`src/rtl/mdu_div.sv`:
```
// Multi-cycle restoring divider for MIPS DIV/DIVU: quotient for LO, remainder for HI.
// Fixed 33-cycle latency from accept to the done pulse; abort and rst cancel without done.
module mdu_div #(
    parameter int WIDTH = 32,
    parameter int CNT_W = 6
) (
    input  logic             clk,
    input  logic             rst,
    input  logic             start,
    input  logic             is_signed,
    input  logic [WIDTH-1:0] a,
    input  logic [WIDTH-1:0] b,
    input  logic             abort,
    output logic             busy,
    output logic             done,
    output logic [WIDTH-1:0] quotient,
    output logic [WIDTH-1:0] remainder,
    output logic             dbz,
    output logic [1:0]       dbg_state
);

    typedef enum logic [1:0] {
        S_IDLE = 2'd0,
        S_CALC = 2'd1,
        S_FIX  = 2'd2
    } state_e;

    state_e           state_q;
    logic [CNT_W-1:0] cnt_q;
    logic [WIDTH-1:0] rem_q;
    logic [WIDTH-1:0] quo_sh_q;
    logic [WIDTH-1:0] div_q;
    logic             neg_quo_q;
    logic             neg_rem_q;
    logic             dbz_pend_q;
    logic             busy_q;
    logic             done_q;
    logic             dbz_q;
    logic [WIDTH-1:0] quotient_q;
    logic [WIDTH-1:0] remainder_q;

    logic [WIDTH-1:0] a_mag_d;
    logic [WIDTH-1:0] b_mag_d;
    logic [WIDTH:0]   shift_r_d;
    logic             trial_ge_d;
    logic [WIDTH-1:0] trial_d;

    always_comb begin
        a_mag_d    = (is_signed && a[WIDTH-1]) ? -a : a;
        b_mag_d    = (is_signed && b[WIDTH-1]) ? -b : b;
        shift_r_d  = {rem_q, quo_sh_q[WIDTH-1]};
        // The restored remainder is always below the divisor, so the low WIDTH
        // bits of the difference are exact whenever the trial is non-negative.
        trial_ge_d = (shift_r_d >= {1'b0, div_q});
        trial_d    = shift_r_d[WIDTH-1:0] - div_q;
    end

    always_ff @(posedge clk or posedge rst) begin
        if (rst) begin
            state_q     <= S_IDLE;
            cnt_q       <= '0;
            rem_q       <= '0;
            quo_sh_q    <= '0;
            div_q       <= '0;
            neg_quo_q   <= 1'b0;
            neg_rem_q   <= 1'b0;
            dbz_pend_q  <= 1'b0;
            busy_q      <= 1'b0;
            done_q      <= 1'b0;
            dbz_q       <= 1'b0;
            quotient_q  <= '0;
            remainder_q <= '0;
        end else begin
            done_q <= 1'b0;
            dbz_q  <= 1'b0;
            case (state_q)
                S_IDLE: begin
                    if (start && !abort) begin
                        state_q  <= S_CALC;
                        busy_q   <= 1'b1;
                        cnt_q    <= '0;
                        rem_q    <= '0;
                        div_q    <= b_mag_d;
                        // Divide-by-zero keeps the raw dividend so the remainder comes out unnegated.
                        if (b == '0) begin
                            dbz_pend_q <= 1'b1;
                            quo_sh_q   <= a;
                            neg_quo_q  <= 1'b0;
                            neg_rem_q  <= 1'b0;
                        end else begin
                            dbz_pend_q <= 1'b0;
                            quo_sh_q   <= a_mag_d;
                            neg_quo_q  <= is_signed & (a[WIDTH-1] ^ b[WIDTH-1]);
                            neg_rem_q  <= is_signed & a[WIDTH-1];
                        end
                    end
                end
                S_CALC: begin
                    if (abort) begin
                        state_q <= S_IDLE;
                        busy_q  <= 1'b0;
                        cnt_q   <= '0;
                    end else begin
                        if (trial_ge_d) begin
                            rem_q    <= trial_d;
                            quo_sh_q <= {quo_sh_q[WIDTH-2:0], 1'b1};
                        end else begin
                            rem_q    <= shift_r_d[WIDTH-1:0];
                            quo_sh_q <= {quo_sh_q[WIDTH-2:0], 1'b0};
                        end
                        if (cnt_q == CNT_W'(WIDTH - 1)) begin
                            state_q <= S_FIX;
                            cnt_q   <= '0;
                        end else begin
                            cnt_q <= cnt_q + CNT_W'(1);
                        end
                    end
                end
                S_FIX: begin
                    state_q <= S_IDLE;
                    busy_q  <= 1'b0;
                    if (!abort) begin
                        done_q      <= 1'b1;
                        dbz_q       <= dbz_pend_q;
                        quotient_q  <= dbz_pend_q ? '1 : (neg_quo_q ? -quo_sh_q : quo_sh_q);
                        remainder_q <= neg_rem_q ? -rem_q : rem_q;
                    end
                end
                default: begin
                    state_q <= S_IDLE;
                    busy_q  <= 1'b0;
                end
            endcase
        end
    end

    assign busy      = busy_q;
    assign done      = done_q;
    assign dbz       = dbz_q;
    assign quotient  = quotient_q;
    assign remainder = remainder_q;
    assign dbg_state = state_q;

endmodule

```
`config.mk`:
```
export PLATFORM = asap7
export DESIGN_NAME = mdu_div
export DESIGN_NICKNAME = d
export VERILOG_FILES = /design/src/rtl/mdu_div.sv
export SDC_FILE = /design/constraint.sdc
export NUM_CORES = 1
export LEC_CHECK = 0
export BUFFER_PORTS_ARGS = -buffer_cell BUFx2_ASAP7_75t_R
export CORE_UTILIZATION = 30
export CORNER = TC
export DETAILED_ROUTE_END_ITERATION = 16
export PLACE_DENSITY = 0.51
export SYNTH_ARGS = -nofsm -noshare
export SYNTH_HDL_FRONTEND = slang
export SYNTH_SLANG_ARGS = --single-unit
```
`constraint.sdc`:
```
# times in ps, capacitances in fF
create_clock -name clk -period 1770 [get_ports clk]
set_input_delay 354 -clock clk [delete_from_list [all_inputs] [get_ports clk]]
set_output_delay 354 -clock clk [all_outputs]
set_load 1 [all_outputs]
```
==> results.py, run 1 <==
metrics = {
    "detailed_routing": {
        "dr_wl_m4_um": 351,
        "wl_m3_mm": 1.95,
        "drtAntennaViolNets": 0,
        "vias_per_cell": 7.18,
        "routed-via-count": 13827,
        "wl_per_cell_um": 2.44,
        "drt_first_pass_iters": 4,
        "m2Wirelength_mm": 2.31,
        "drc": 0,
        "drtIter0Drc": 338,
        "totalWireLength_mm": 4.70,
    },
    "min_path": {
        "hold_class": "flop to flop",
        "hp-start": "quotient[11]",
    },
    "power_and_ir_drop": {
        "finalPower_mw": 0.587,
        "vdd_ir_drop_max_mv": 0.926,
        "leakagePower_nw": 169,
        "power_density_nw_per_um2": 2670,
    },
    "timing": {
        "setup_tns_ps": 0,
        "fin_crit_ps": 785,
        "post-route-period-util_pct": 44.4,
        "rsz0062_at_grt": "false",
        "slew_viol_final": 4,
        "hold_viol": 0,
        "relSlewSlack_pct": -0.346,
        "clock_skew_ps": 7.91,
        "fmax_ghz": 1.27,
        "tightest_slew_ps": 321,
        "setup_viol": 0,
        "holdWs_ps": 56.8,
    },
    "logic_synthesis": {
        "yosysWarnings": 1,
        "ys_seq_area_share_pct": 34.4,
        "synth_adder_area_share_pct": 1.13,
        "ys_ff_latch": 174,
        "ys_types": 40,
        "synth_xor_area_share_pct": 14.1,
        "netlist_instances": 1425,
        "yosys.area_share.simple_pct": 20.2,
        "synth_area_per_cell_um2": 0.135,
        "netlist_area_um2": 192,
        "synth_compound_area_share_pct": 23.7,
        "synth_comb_area_leader": "compound AO/OA/AOI/OAI gates",
    },
    "place": {
        "numPortBuffers": 137,
        "dp_hpwl_mm": 3.53,
        "gp_congestion": 0.568,
        "placed_cell_area_um2": 211,
    },
    "final_layout": {
        "stdcell_area_um2": 220,
        "seq_area_um2": 66.0,
        "multi_input_area_um2": 113,
        "drive_above_1_share_pct": 35.0,
        "syn_to_final_growth_pct": 14.4,
        "num-fill-cells": 3109,
        "fin_util_pct": 34.7,
        "final_net_count": 1751,
        "antenna_cells": 0,
        "most-common-layout-cells": "174 x DFFASRHQNx1, 174 x TIEHIx1, 161 x AO21x1",
    },
    "worst_setup_path": {
        "slowest_stage": "OR5x1",
        "rr_worst_depth": 11,
        "critical_path_class": "input pin to flop",
        "crit_top_cell": "OR5x1",
        "crit_path_max_fanout": 19,
        "critPathLaunch": "b[3]",
        "timing.rr.end": "rem_q[23]",
        "critical_path.endpoint": "quo_sh_q[29]",
        "critical_path_arrival_ps": 853,
        "path_cells": "BUFx2 -> OR5x1 -> OR5x1 -> OR3x1 -> OR5x1 -> OA21x2 -> AND2x4 -> NAND2x1 -> XNOR2x2 -> OA211x2 -> AO21x1",
        "path_depth": 11,
        "rrSetupSlack_ps": 1136,
        "critical-path-top-delay-family": "simple AND/OR/NAND/NOR gates",
        "end_kind": "flop",
        "cp-start-kind": "input pin",
        "worstPathRequired_ps": 1838,
        "r2r_start": "rem_q[0]",
        "path_buf_inv": 1,
        "max_stage_delay_ps": 74,
    },
    "clock_tree": {
        "clk_path_buf_depth": 2,
        "cts-resized-gates": 0,
        "cts.sinks": 174,
        "h-tree-depth": 4,
        "cts_setup_buffers": 0,
        "ctsHoldBuffers": 0,
        "clk_latency_ps": 85,
        "cts_made_buffers": 17,
        "cts-root-buf": "BUFx8",
        "cts_tree": "done",
        "clk_pin_slew_ps": 16,
    },
    "floorplan": {
        "std_cell_rows": 93,
        "die_area_um2": 745,
        "die_x_um": 27.3,
        "core-area_um2": 633,
        "pin_count": 138,
        "start_util_pct": 30.3,
        "dieHeight_um": 27.3,
    },
    "grt": {
        "grt_first_pass_wirelength_mm": 7.09,
        "grt_pass1_vias": 12437,
        "track_usage_pct": 7.67,
        "grt-ovfl-total": 0,
        "grt_max_degree": 92,
    },
    "job": {
        "drv_cap": 0,
    },
    "outcome": {
        "violations": "slew limit",
        "status": "finished, violations left",
    },
}
==> metal layers <==
metal,part of all wire (%),global-route usage (%)
M5,1.7,1.48
M7,0,0
M2,49,21.0
M6,0,0
M4,7.5,2.71
M3,42,12.8
==> power by group <==
group	switching, mW	internal [mW]
Clock	0.0617	0.0711
Sequential	0.0420	0.122
Combinational	0.140	0.150
Total	0.244	0.343
==> flip-flops by register name, summed over array words and instances (netlist names), 2 cells and up <==
register and cells:
remainder 32, quo_sh_q 32, div_q 32, quotient 32, rem_q 32, dbg_state 2, cnt_q 6
==> per-stage QoR <==
| step | cells | worst slack [ps] |
|---|---|---|
| after floorplan | 1598 | 941 |
| after global placement | 1895 | 910 |
| after detailed placement | 1895 | 902 |
| after CTS | 1927 | 987 |
| after global routing | 1927 | 975 |
| final | 1927 | 985 |
==> synth_stat cells <==
cell | instances | area share, %
AOI21x1 | 29 | 1.8
AO32x1 | 35 | 2.1
FAx1 | 1 | 0.11
AO211x2 | 2 | 0.24
MAJx2 | 15 | 1.0
AOI22x1 | 18 | 1.4
BUFx6f | 2 | 0.15
XOR2x1 | 2 | 0.18
OA21x2 | 78 | 4.1
OR4x1 | 10 | 0.53
BUFx3 | 1 | 0.046
AO21x1 | 161 | 7.3
OAI21x1 | 29 | 1.8
BUFx2 | 77 | 2.9
XOR2x2 | 50 | 4.2
AND2x4 | 1 | 0.076
TIEHIx1 | 1 | 0.023
NOR3x1 | 2 | 0.17
OA222x2 | 2 | 0.18
AO221x1 | 7 | 0.53
AND4x1 | 19 | 1.0
AOI211x1 | 5 | 0.46
AO31x2 | 2 | 0.24
NAND2x1 | 87 | 4.0
NOR2x1 | 20 | 0.91
AND5x1 | 10 | 0.61
OA211x2 | 42 | 2.6
AND2x2 | 80 | 3.6
AO21x2 | 3 | 0.16
AO22x1 | 4 | 0.27
AND3x1 | 88 | 4.0
OAI22x1 | 1 | 0.076
XNOR2x2 | 116 | 9.7
OR3x1 | 51 | 2.3
OA31x2 | 4 | 0.46
DFFASRHQNx1 | 174 | 34
NAND3x1 | 17 | 1.4
OR2x2 | 21 | 0.96
INVx1 | 149 | 3.4
OR5x1 | 9 | 0.55
==> how the worst min path moves through the flow <==
stage / endpoint / depth (start not counted)
finish: quotient[11] / 1
global route: quotient[9] / 1
CTS: quotient[10] / 1
detailed placement: quotient[9] / 1
global placement: quotient[12] / 1
floorplan: quotient[4] / 1
==> kinds of logic after synthesis <==
| kind of cell | after synthesis |
|---|---|
| compound gates | 422 |
| xor+xnor | 168 |
| fa+ha+maj | 16 |
| buf+inv | 229 |
| flops | 174 |
| other cells | 1 |
| simple gates | 415 |
==> cell type report <==
class                           count  share of cell area [%]
Sequential cell                   174                    30.0
Timing Repair Buffer              144                    4.88
Clock buffer                       17                    2.42
Multi-Input combinational cell   1021                    51.6
Tap cell                          233                    3.09
Clock inverter                     15                    1.49
Tie cell                          174                    3.47
Inverter                          149                    2.99
==> worst register-to-register path: cells and delay by family, from the launching register on <==
family	cells	stage delay [ps]
buffers and inverters	2	126
AO/OA/AOI/OAI	7	308
AND/OR/NAND/NOR	1	66
flip-flops	1	88
XOR/XNOR	1	37
Note: power is estimated with default switching activity, not from simulation.
==> inputs of run 2 (changes only) <==
==> constraint.sdc (replaced) <==
# times in ps, capacitances in fF
create_clock -name clk -period 755 [get_ports clk]
set_input_delay 151 -clock clk [delete_from_list [all_inputs] [get_ports clk]]
set_output_delay 151 -clock clk [all_outputs]
set_load 1 [all_outputs]
==> results.py, run 2 (synthesis results as in run 1) <==
metrics = {
    "outcome": {
        "status": "complete, no violations",
    },
    "power_and_ir_drop": {
        "power_density_nw_per_um2": 6260,
        "leakagePower_nw": 170,
        "vdd_ir_drop_max_mv": 2.11,
    },
    "timing": {
        "setup_tns_ps": 0,
        "fin_crit_ps": 582,
        "fmax_ghz": 1.72,
        "rsz0062_at_grt": "false",
        "clock_skew_ps": 8.52,
        "tightest_slew_ps": 249,
        "relSlewSlack_pct": 22.3,
        "finalWorstSetupSlack_ps": 173,
        "setup_viol": 0,
        "post-route-period-util_pct": 77.0,
        "slew_viol_final": 0,
        "hold_viol": 0,
    },
    "clock_tree": {
        "cts-root-buf": "BUFx8",
        "clk_path_buf_depth": 2,
        "cts_made_buffers": 17,
        "clk_pin_slew_ps": 15,
        "cts-resized-gates": 0,
        "ctsHoldBuffers": 0,
        "cts_setup_buffers": 0,
        "clk_latency_ps": 85,
        "cts_tree": "done",
        "h-tree-depth": 4,
        "cts.sinks": 174,
    },
    "detailed_routing": {
        "totalWireLength_mm": 4.69,
        "wl_per_cell_um": 2.43,
        "drtIter0Drc": 460,
        "vias_per_cell": 7.22,
        "drt_first_pass_iters": 4,
        "drc": 0,
        "routed-via-count": 13933,
        "drtAntennaViolNets": 0,
    },
    "floorplan": {
        "die_area_um2": 745,
        "dieHeight_um": 27.3,
        "pin_count": 138,
        "die_x_um": 27.3,
        "core-area_um2": 633,
        "start_util_pct": 30.3,
        "std_cell_rows": 93,
    },
    "min_path": {
        "hold_class": "flop to flop",
        "hp-start": "quotient[23]",
        "min_path_cells": 1,
        "timing.hold.worst_endpoint": "quotient[23]",
    },
    "worst_setup_path": {
        "worstPathRequired_ps": 823,
        "crit_path_max_fanout": 19,
        "rrSetupSlack_ps": 226,
        "cp-start-kind": "input pin",
        "end_kind": "flop",
        "critical_path_class": "input pin to flop",
        "r2r_start": "rem_q[0]",
        "critical_path_arrival_ps": 650,
        "timing.rr.end": "rem_q[27]",
        "rr_worst_depth": 11,
    },
    "grt": {
        "track_usage_pct": 7.67,
        "grt_pass1_vias": 12182,
        "grt-ovfl-total": 0,
        "grt_first_pass_wirelength_mm": 7.09,
        "grt_max_degree": 139,
    },
    "place": {
        "numPortBuffers": 137,
        "gp_congestion": 0.566,
        "pre_cts_slack_ps": 93.4,
        "dp_hpwl_mm": 3.50,
    },
    "final_layout": {
        "seq_area_um2": 66.0,
        "final_net_count": 1753,
        "num-fill-cells": 3205,
        "syn_to_final_growth_pct": 15.0,
        "multi_input_area_um2": 113,
        "antenna_cells": 0,
        "most-common-layout-cells": "174 x DFFASRHQNx1, 174 x TIEHIx1, 161 x AO21x1",
        "drive_above_1_share_pct": 35.1,
        "fin_util_pct": 34.8,
    },
    "job": {
        "drv_cap": 0,
    },
}
run 2: per-layer routing:
layer	global-route usage, %	share of wire, %	wire (um)	up-vias
M1	-	-	-	5271
M2	21.4	50	2330	7980
M3	12.6	41	1940	596
M4	2.32	6.9	323	86
M5	1.75	2.0	94	0
M6	0	0	0	0
M7	0	0	0	-
run 2: worst max-delay path by stage:
stage                     slack (ps)  startpoint           end  cells past startpoint
after global routing             164        b[3]  quo_sh_q[24]                     11
after detailed placement          93        b[3]  quo_sh_q[22]                     11
after floorplan                  129         rst          busy                      1
after CTS                        179        b[3]  quo_sh_q[24]                     11
final                            173        b[3]  quo_sh_q[24]                     11
after global placement            98        b[3]  quo_sh_q[25]                     11
run 2: through the flow:
stage                     total power, mW  hold slack, ps  instance area (um2)  std cells
after floorplan                     0.986            55.2                  199       1598
after global placement               1.07            57.1                  211       1896
after detailed placement             1.07            57.4                  211       1896
after CTS                            1.39            56.9                  220       1928
after global routing                 1.44            58.4                  221       1929
final                                1.38            56.9                  221       1929
run 2: area by class of cell:
class	count	share of cell area, %
clock buffers	17	2.41
clock inverters	15	1.67
inverters	149	2.98
multi-input cells	1021	51.4
flip-flops and latches	174	29.9
well taps	233	3.08
tie cells	174	3.45
repair buffers	146	5.12
run 2: worst max-delay path, cell delays in order:
cell and delay [ps]:
BUFx2 20, OR5x1 62, OR5x1 70, OR3x1 46, OR5x1 73, OA21x2 59, AND2x4 46, NAND2x1 20
XNOR2x2 36, OA211x2 31, AO21x1 24
run 2: power by group:
| group | switching (mW) | internal (mW) | total [mW] |
|---|---|---|---|
| Clock | 0.146 | 0.167 | 0.313 |
| Combinational | 0.329 | 0.354 | 0.683 |
| Sequential | 0.0979 | 0.286 | 0.384 |
| Total | 0.573 | 0.807 | 1.38 |
==> inputs of run 3 (changes only) <==
--- a/config.mk
+++ b/config.mk
@@ -5,6 +5,7 @@
 export SDC_FILE = /design/constraint.sdc
 export NUM_CORES = 1
 export LEC_CHECK = 0
+export ABC_AREA = 1
 export BUFFER_PORTS_ARGS = -buffer_cell BUFx2_ASAP7_75t_R
 export CORE_UTILIZATION = 30
 export CORNER = TC
==> constraint.sdc (replaced) <==
# times in ps, capacitances in fF
create_clock -name clk -period 559 [get_ports clk]
set_input_delay 111.8 -clock clk [delete_from_list [all_inputs] [get_ports clk]]
set_output_delay 111.8 -clock clk [all_outputs]
set_load 1 [all_outputs]
==> results.py, run 3 <==
metrics = {
    "place": {
        "gp_congestion": 0.595,
        "place_inst": 2292,
        "dp_hpwl_mm": 4.39,
        "numPortBuffers": 137,
    },
    "floorplan": {
        "die_area_um2": 831,
        "die_x_um": 28.8,
        "start_util_pct": 30.1,
        "dieHeight_um": 28.8,
        "pin_count": 138,
        "std_cell_rows": 99,
        "core-area_um2": 716,
    },
    "clock_tree": {
        "cts_tree": "done",
        "cts_made_buffers": 17,
        "cts-resized-gates": 0,
        "cts_setup_buffers": 0,
        "clk_latency_ps": 87,
        "clk_pin_slew_ps": 15,
        "cts.sinks": 174,
        "h-tree-depth": 4,
        "cts-root-buf": "BUFx8",
        "ctsHoldBuffers": 0,
        "clk_path_buf_depth": 2,
    },
    "logic_synthesis": {
        "yosysTopAreaCell": "DFFASRHQNx1",
        "ys_async_sr_fraction_pct": 100,
        "synth_ff_type": "DFFASRHQNx1",
        "ys_top_cells_by_count": "273 x INVx1, 246 x NOR2x1, 174 x DFFASRHQNx1, 161 x NAND2x1, 157 x AO21x1",
        "synth.most_common_cell": "INVx1",
        "ys_types": 36,
        "yosysWarnings": 1,
        "ys_ff_latch": 174,
        "netlist_area_um2": 216,
        "netlist_instances": 1780,
        "ys_seq_area_share_pct": 30.6,
        "synth_area_leaders": "DFFASRHQNx1 31%, NOR2x1 10%, OAI21x1 8.2%",
        "synth_top_area_share_pct": 30.6,
        "synth_area_per_cell_um2": 0.121,
    },
    "timing": {
        "setup_tns_ps": 0,
        "hold_viol": 0,
        "fin_crit_ps": 468,
        "setup_viol": 0,
        "slew_viol_final": 0,
        "clock_skew_ps": 10.8,
        "relSlewSlack_pct": 19.9,
        "tightest_slew_ps": 256,
        "fmax_ghz": 2.14,
        "rsz0062_at_grt": "false",
        "post-route-period-util_pct": 83.7,
    },
    "final_layout": {
        "final_cells": 2324,
        "final_common_cell": "INVx1",
        "drive_above_1_share_pct": 23.7,
        "final_net_count": 2133,
        "num-fill-cells": 3664,
        "antenna_cells": 0,
        "most-common-layout-cells": "271 x INVx1, 246 x NOR2x1, 174 x DFFASRHQNx1, 174 x TIEHIx1, 161 x NAND2x1",
        "syn_to_final_growth_pct": 14.0,
    },
    "outcome": {
        "status": "complete, no violations",
    },
    "detailed_routing": {
        "wl_per_cell_um": 2.38,
        "drtAntennaViolNets": 0,
        "routed-via-count": 15647,
        "totalWireLength_mm": 5.53,
        "m2Wirelength_mm": 2.65,
        "dr_wl_m4_um": 466,
        "wl_m3_mm": 2.31,
        "drc": 0,
        "drtIter0Drc": 227,
        "vias_per_cell": 6.73,
        "drt_first_pass_iters": 4,
    },
    "worst_setup_path": {
        "critical_path_class": "flop to flop",
        "cp-start-kind": "flop",
        "critical_path_arrival_ps": 531,
        "slowest_stage": "DFFASRHQNx1",
        "worstPathRequired_ps": 622,
        "path_cells": "XNOR2x2 -> NAND2x1 -> NOR2x1 -> NAND2x1 -> NAND2x1 -> AOI21x1 -> OAI21x1 -> AOI21x1 -> INVx1 -> AND2x2 -> OAI21x1",
        "crit_path_max_fanout": 13,
        "crit_top_cell": "NAND2x1",
        "end_kind": "flop",
        "max_stage_delay_ps": 82,
    },
    "power_and_ir_drop": {
        "vdd_ir_drop_max_mv": 3.47,
        "internal_power_mw": 1.24,
        "sequentialPowerShare_pct": 21.8,
        "clkPwrFrac_pct": 17.3,
        "power_frac_comb_pct": 60.9,
        "switching_power_mw": 1.15,
        "power_density_nw_per_um2": 9720,
        "leakagePower_nw": 179,
        "p_sw_share_pct": 48.1,
    },
    "grt": {
        "grt_pass1_vias": 13984,
        "grt-ovfl-total": 0,
        "grt_first_pass_wirelength_mm": 8.29,
        "track_usage_pct": 8.07,
        "grt_max_degree": 71,
    },
    "job": {
        "drv_cap": 0,
    },
    "min_path": {
        "hold_class": "input pin to asynchronous set/reset pin",
    },
}
==> run 3: cell families (layout without fill, tap and decap cells) <==
group           Yosys count  in the layout  synth area share [%]
compound gates          488            488                  24.3
simple gates            650            650                  27.8
buf+inv                 344            467                  8.13
xor+xnor                121            121                  9.01
flops                   174            174                  30.6
fa+ha+maj                 2              2                 0.155
other cells               1            174                0.0203
==> run 3: layout make-up <==
| cell class | instances | area [um2] | share of cell area (%) |
|---|---|---|---|
| multi-input combinational | 1261 | 132 | 53.7 |
| sequential | 174 | 66.0 | 26.8 |
| inverter | 278 | 12.3 | 5.00 |
| timing repair buffer | 157 | 12.3 | 4.98 |
| tie | 174 | 7.61 | 3.09 |
| tap | 248 | 7.23 | 2.94 |
| clock buffer | 19 | 5.66 | 2.30 |
| clock inverter | 13 | 2.77 | 1.13 |
==> run 3: per-stage QoR <==
stage	setup slack (ps)	cell area [um2]	hold slack, ps	util [%]	total power [mW]
floorplan	176	223	56.1	-	1.81
global placement	102	238	58.3	33.2	1.98
detailed placement	95.3	238	58.6	33.2	1.98
CTS	95.7	246	48.6	34.4	2.40
global route	77.2	246	34.4	34.4	2.49
finish	91.2	246	42.1	34.4	2.39
==> run 3: worst max-delay path: cells and delay by family (launching register included) <==
family,cells,cell delay [ps]
flip-flops,1,82
XOR/XNOR,1,52
AO/OA/AOI/OAI,4,107
AND/OR/NAND/NOR,5,122
buffers and inverters,1,74
==> run 3: path summary, 6_finish.rpt <==
path                        startpoint       endpoint  slack [ps]  depth (start not counted)
setup / recovery             rem_q[20]       rem_q[1]          91                         11
hold / removal                     rst  remainder[18]          42                          2
min in group clk           quotient[6]    quotient[6]          58                          1
setup reg to reg             rem_q[20]       rem_q[1]          91                         11
hold reg to reg            quotient[6]    quotient[6]          58                          1
max in group asynchronous          rst   quo_sh_q[10]         383                          3
==> run 3: power by group through the flow <==
| stage | clock (mW) | sequential (mW) | combinational, mW |
|---|---|---|---|
| after floorplan | 0 | 0.491 | 1.31 |
| after global placement | 0 | 0.525 | 1.46 |
| after detailed placement | 0 | 0.527 | 1.46 |
| after CTS | 0.421 | 0.520 | 1.46 |
| after global routing | 0.433 | 0.528 | 1.53 |
| final | 0.414 | 0.521 | 1.46 |
==> run 3: routing by layer <==
layer  up-vias  part of all wire [%]  track usage, %
M7           -                     0               0
M6           0                     0               0
M5           4                   1.9            1.60
M4          92                   8.4            2.62
M3         710                    42            13.6
M2        8801                    48            22.1
M1        6040                     -               -
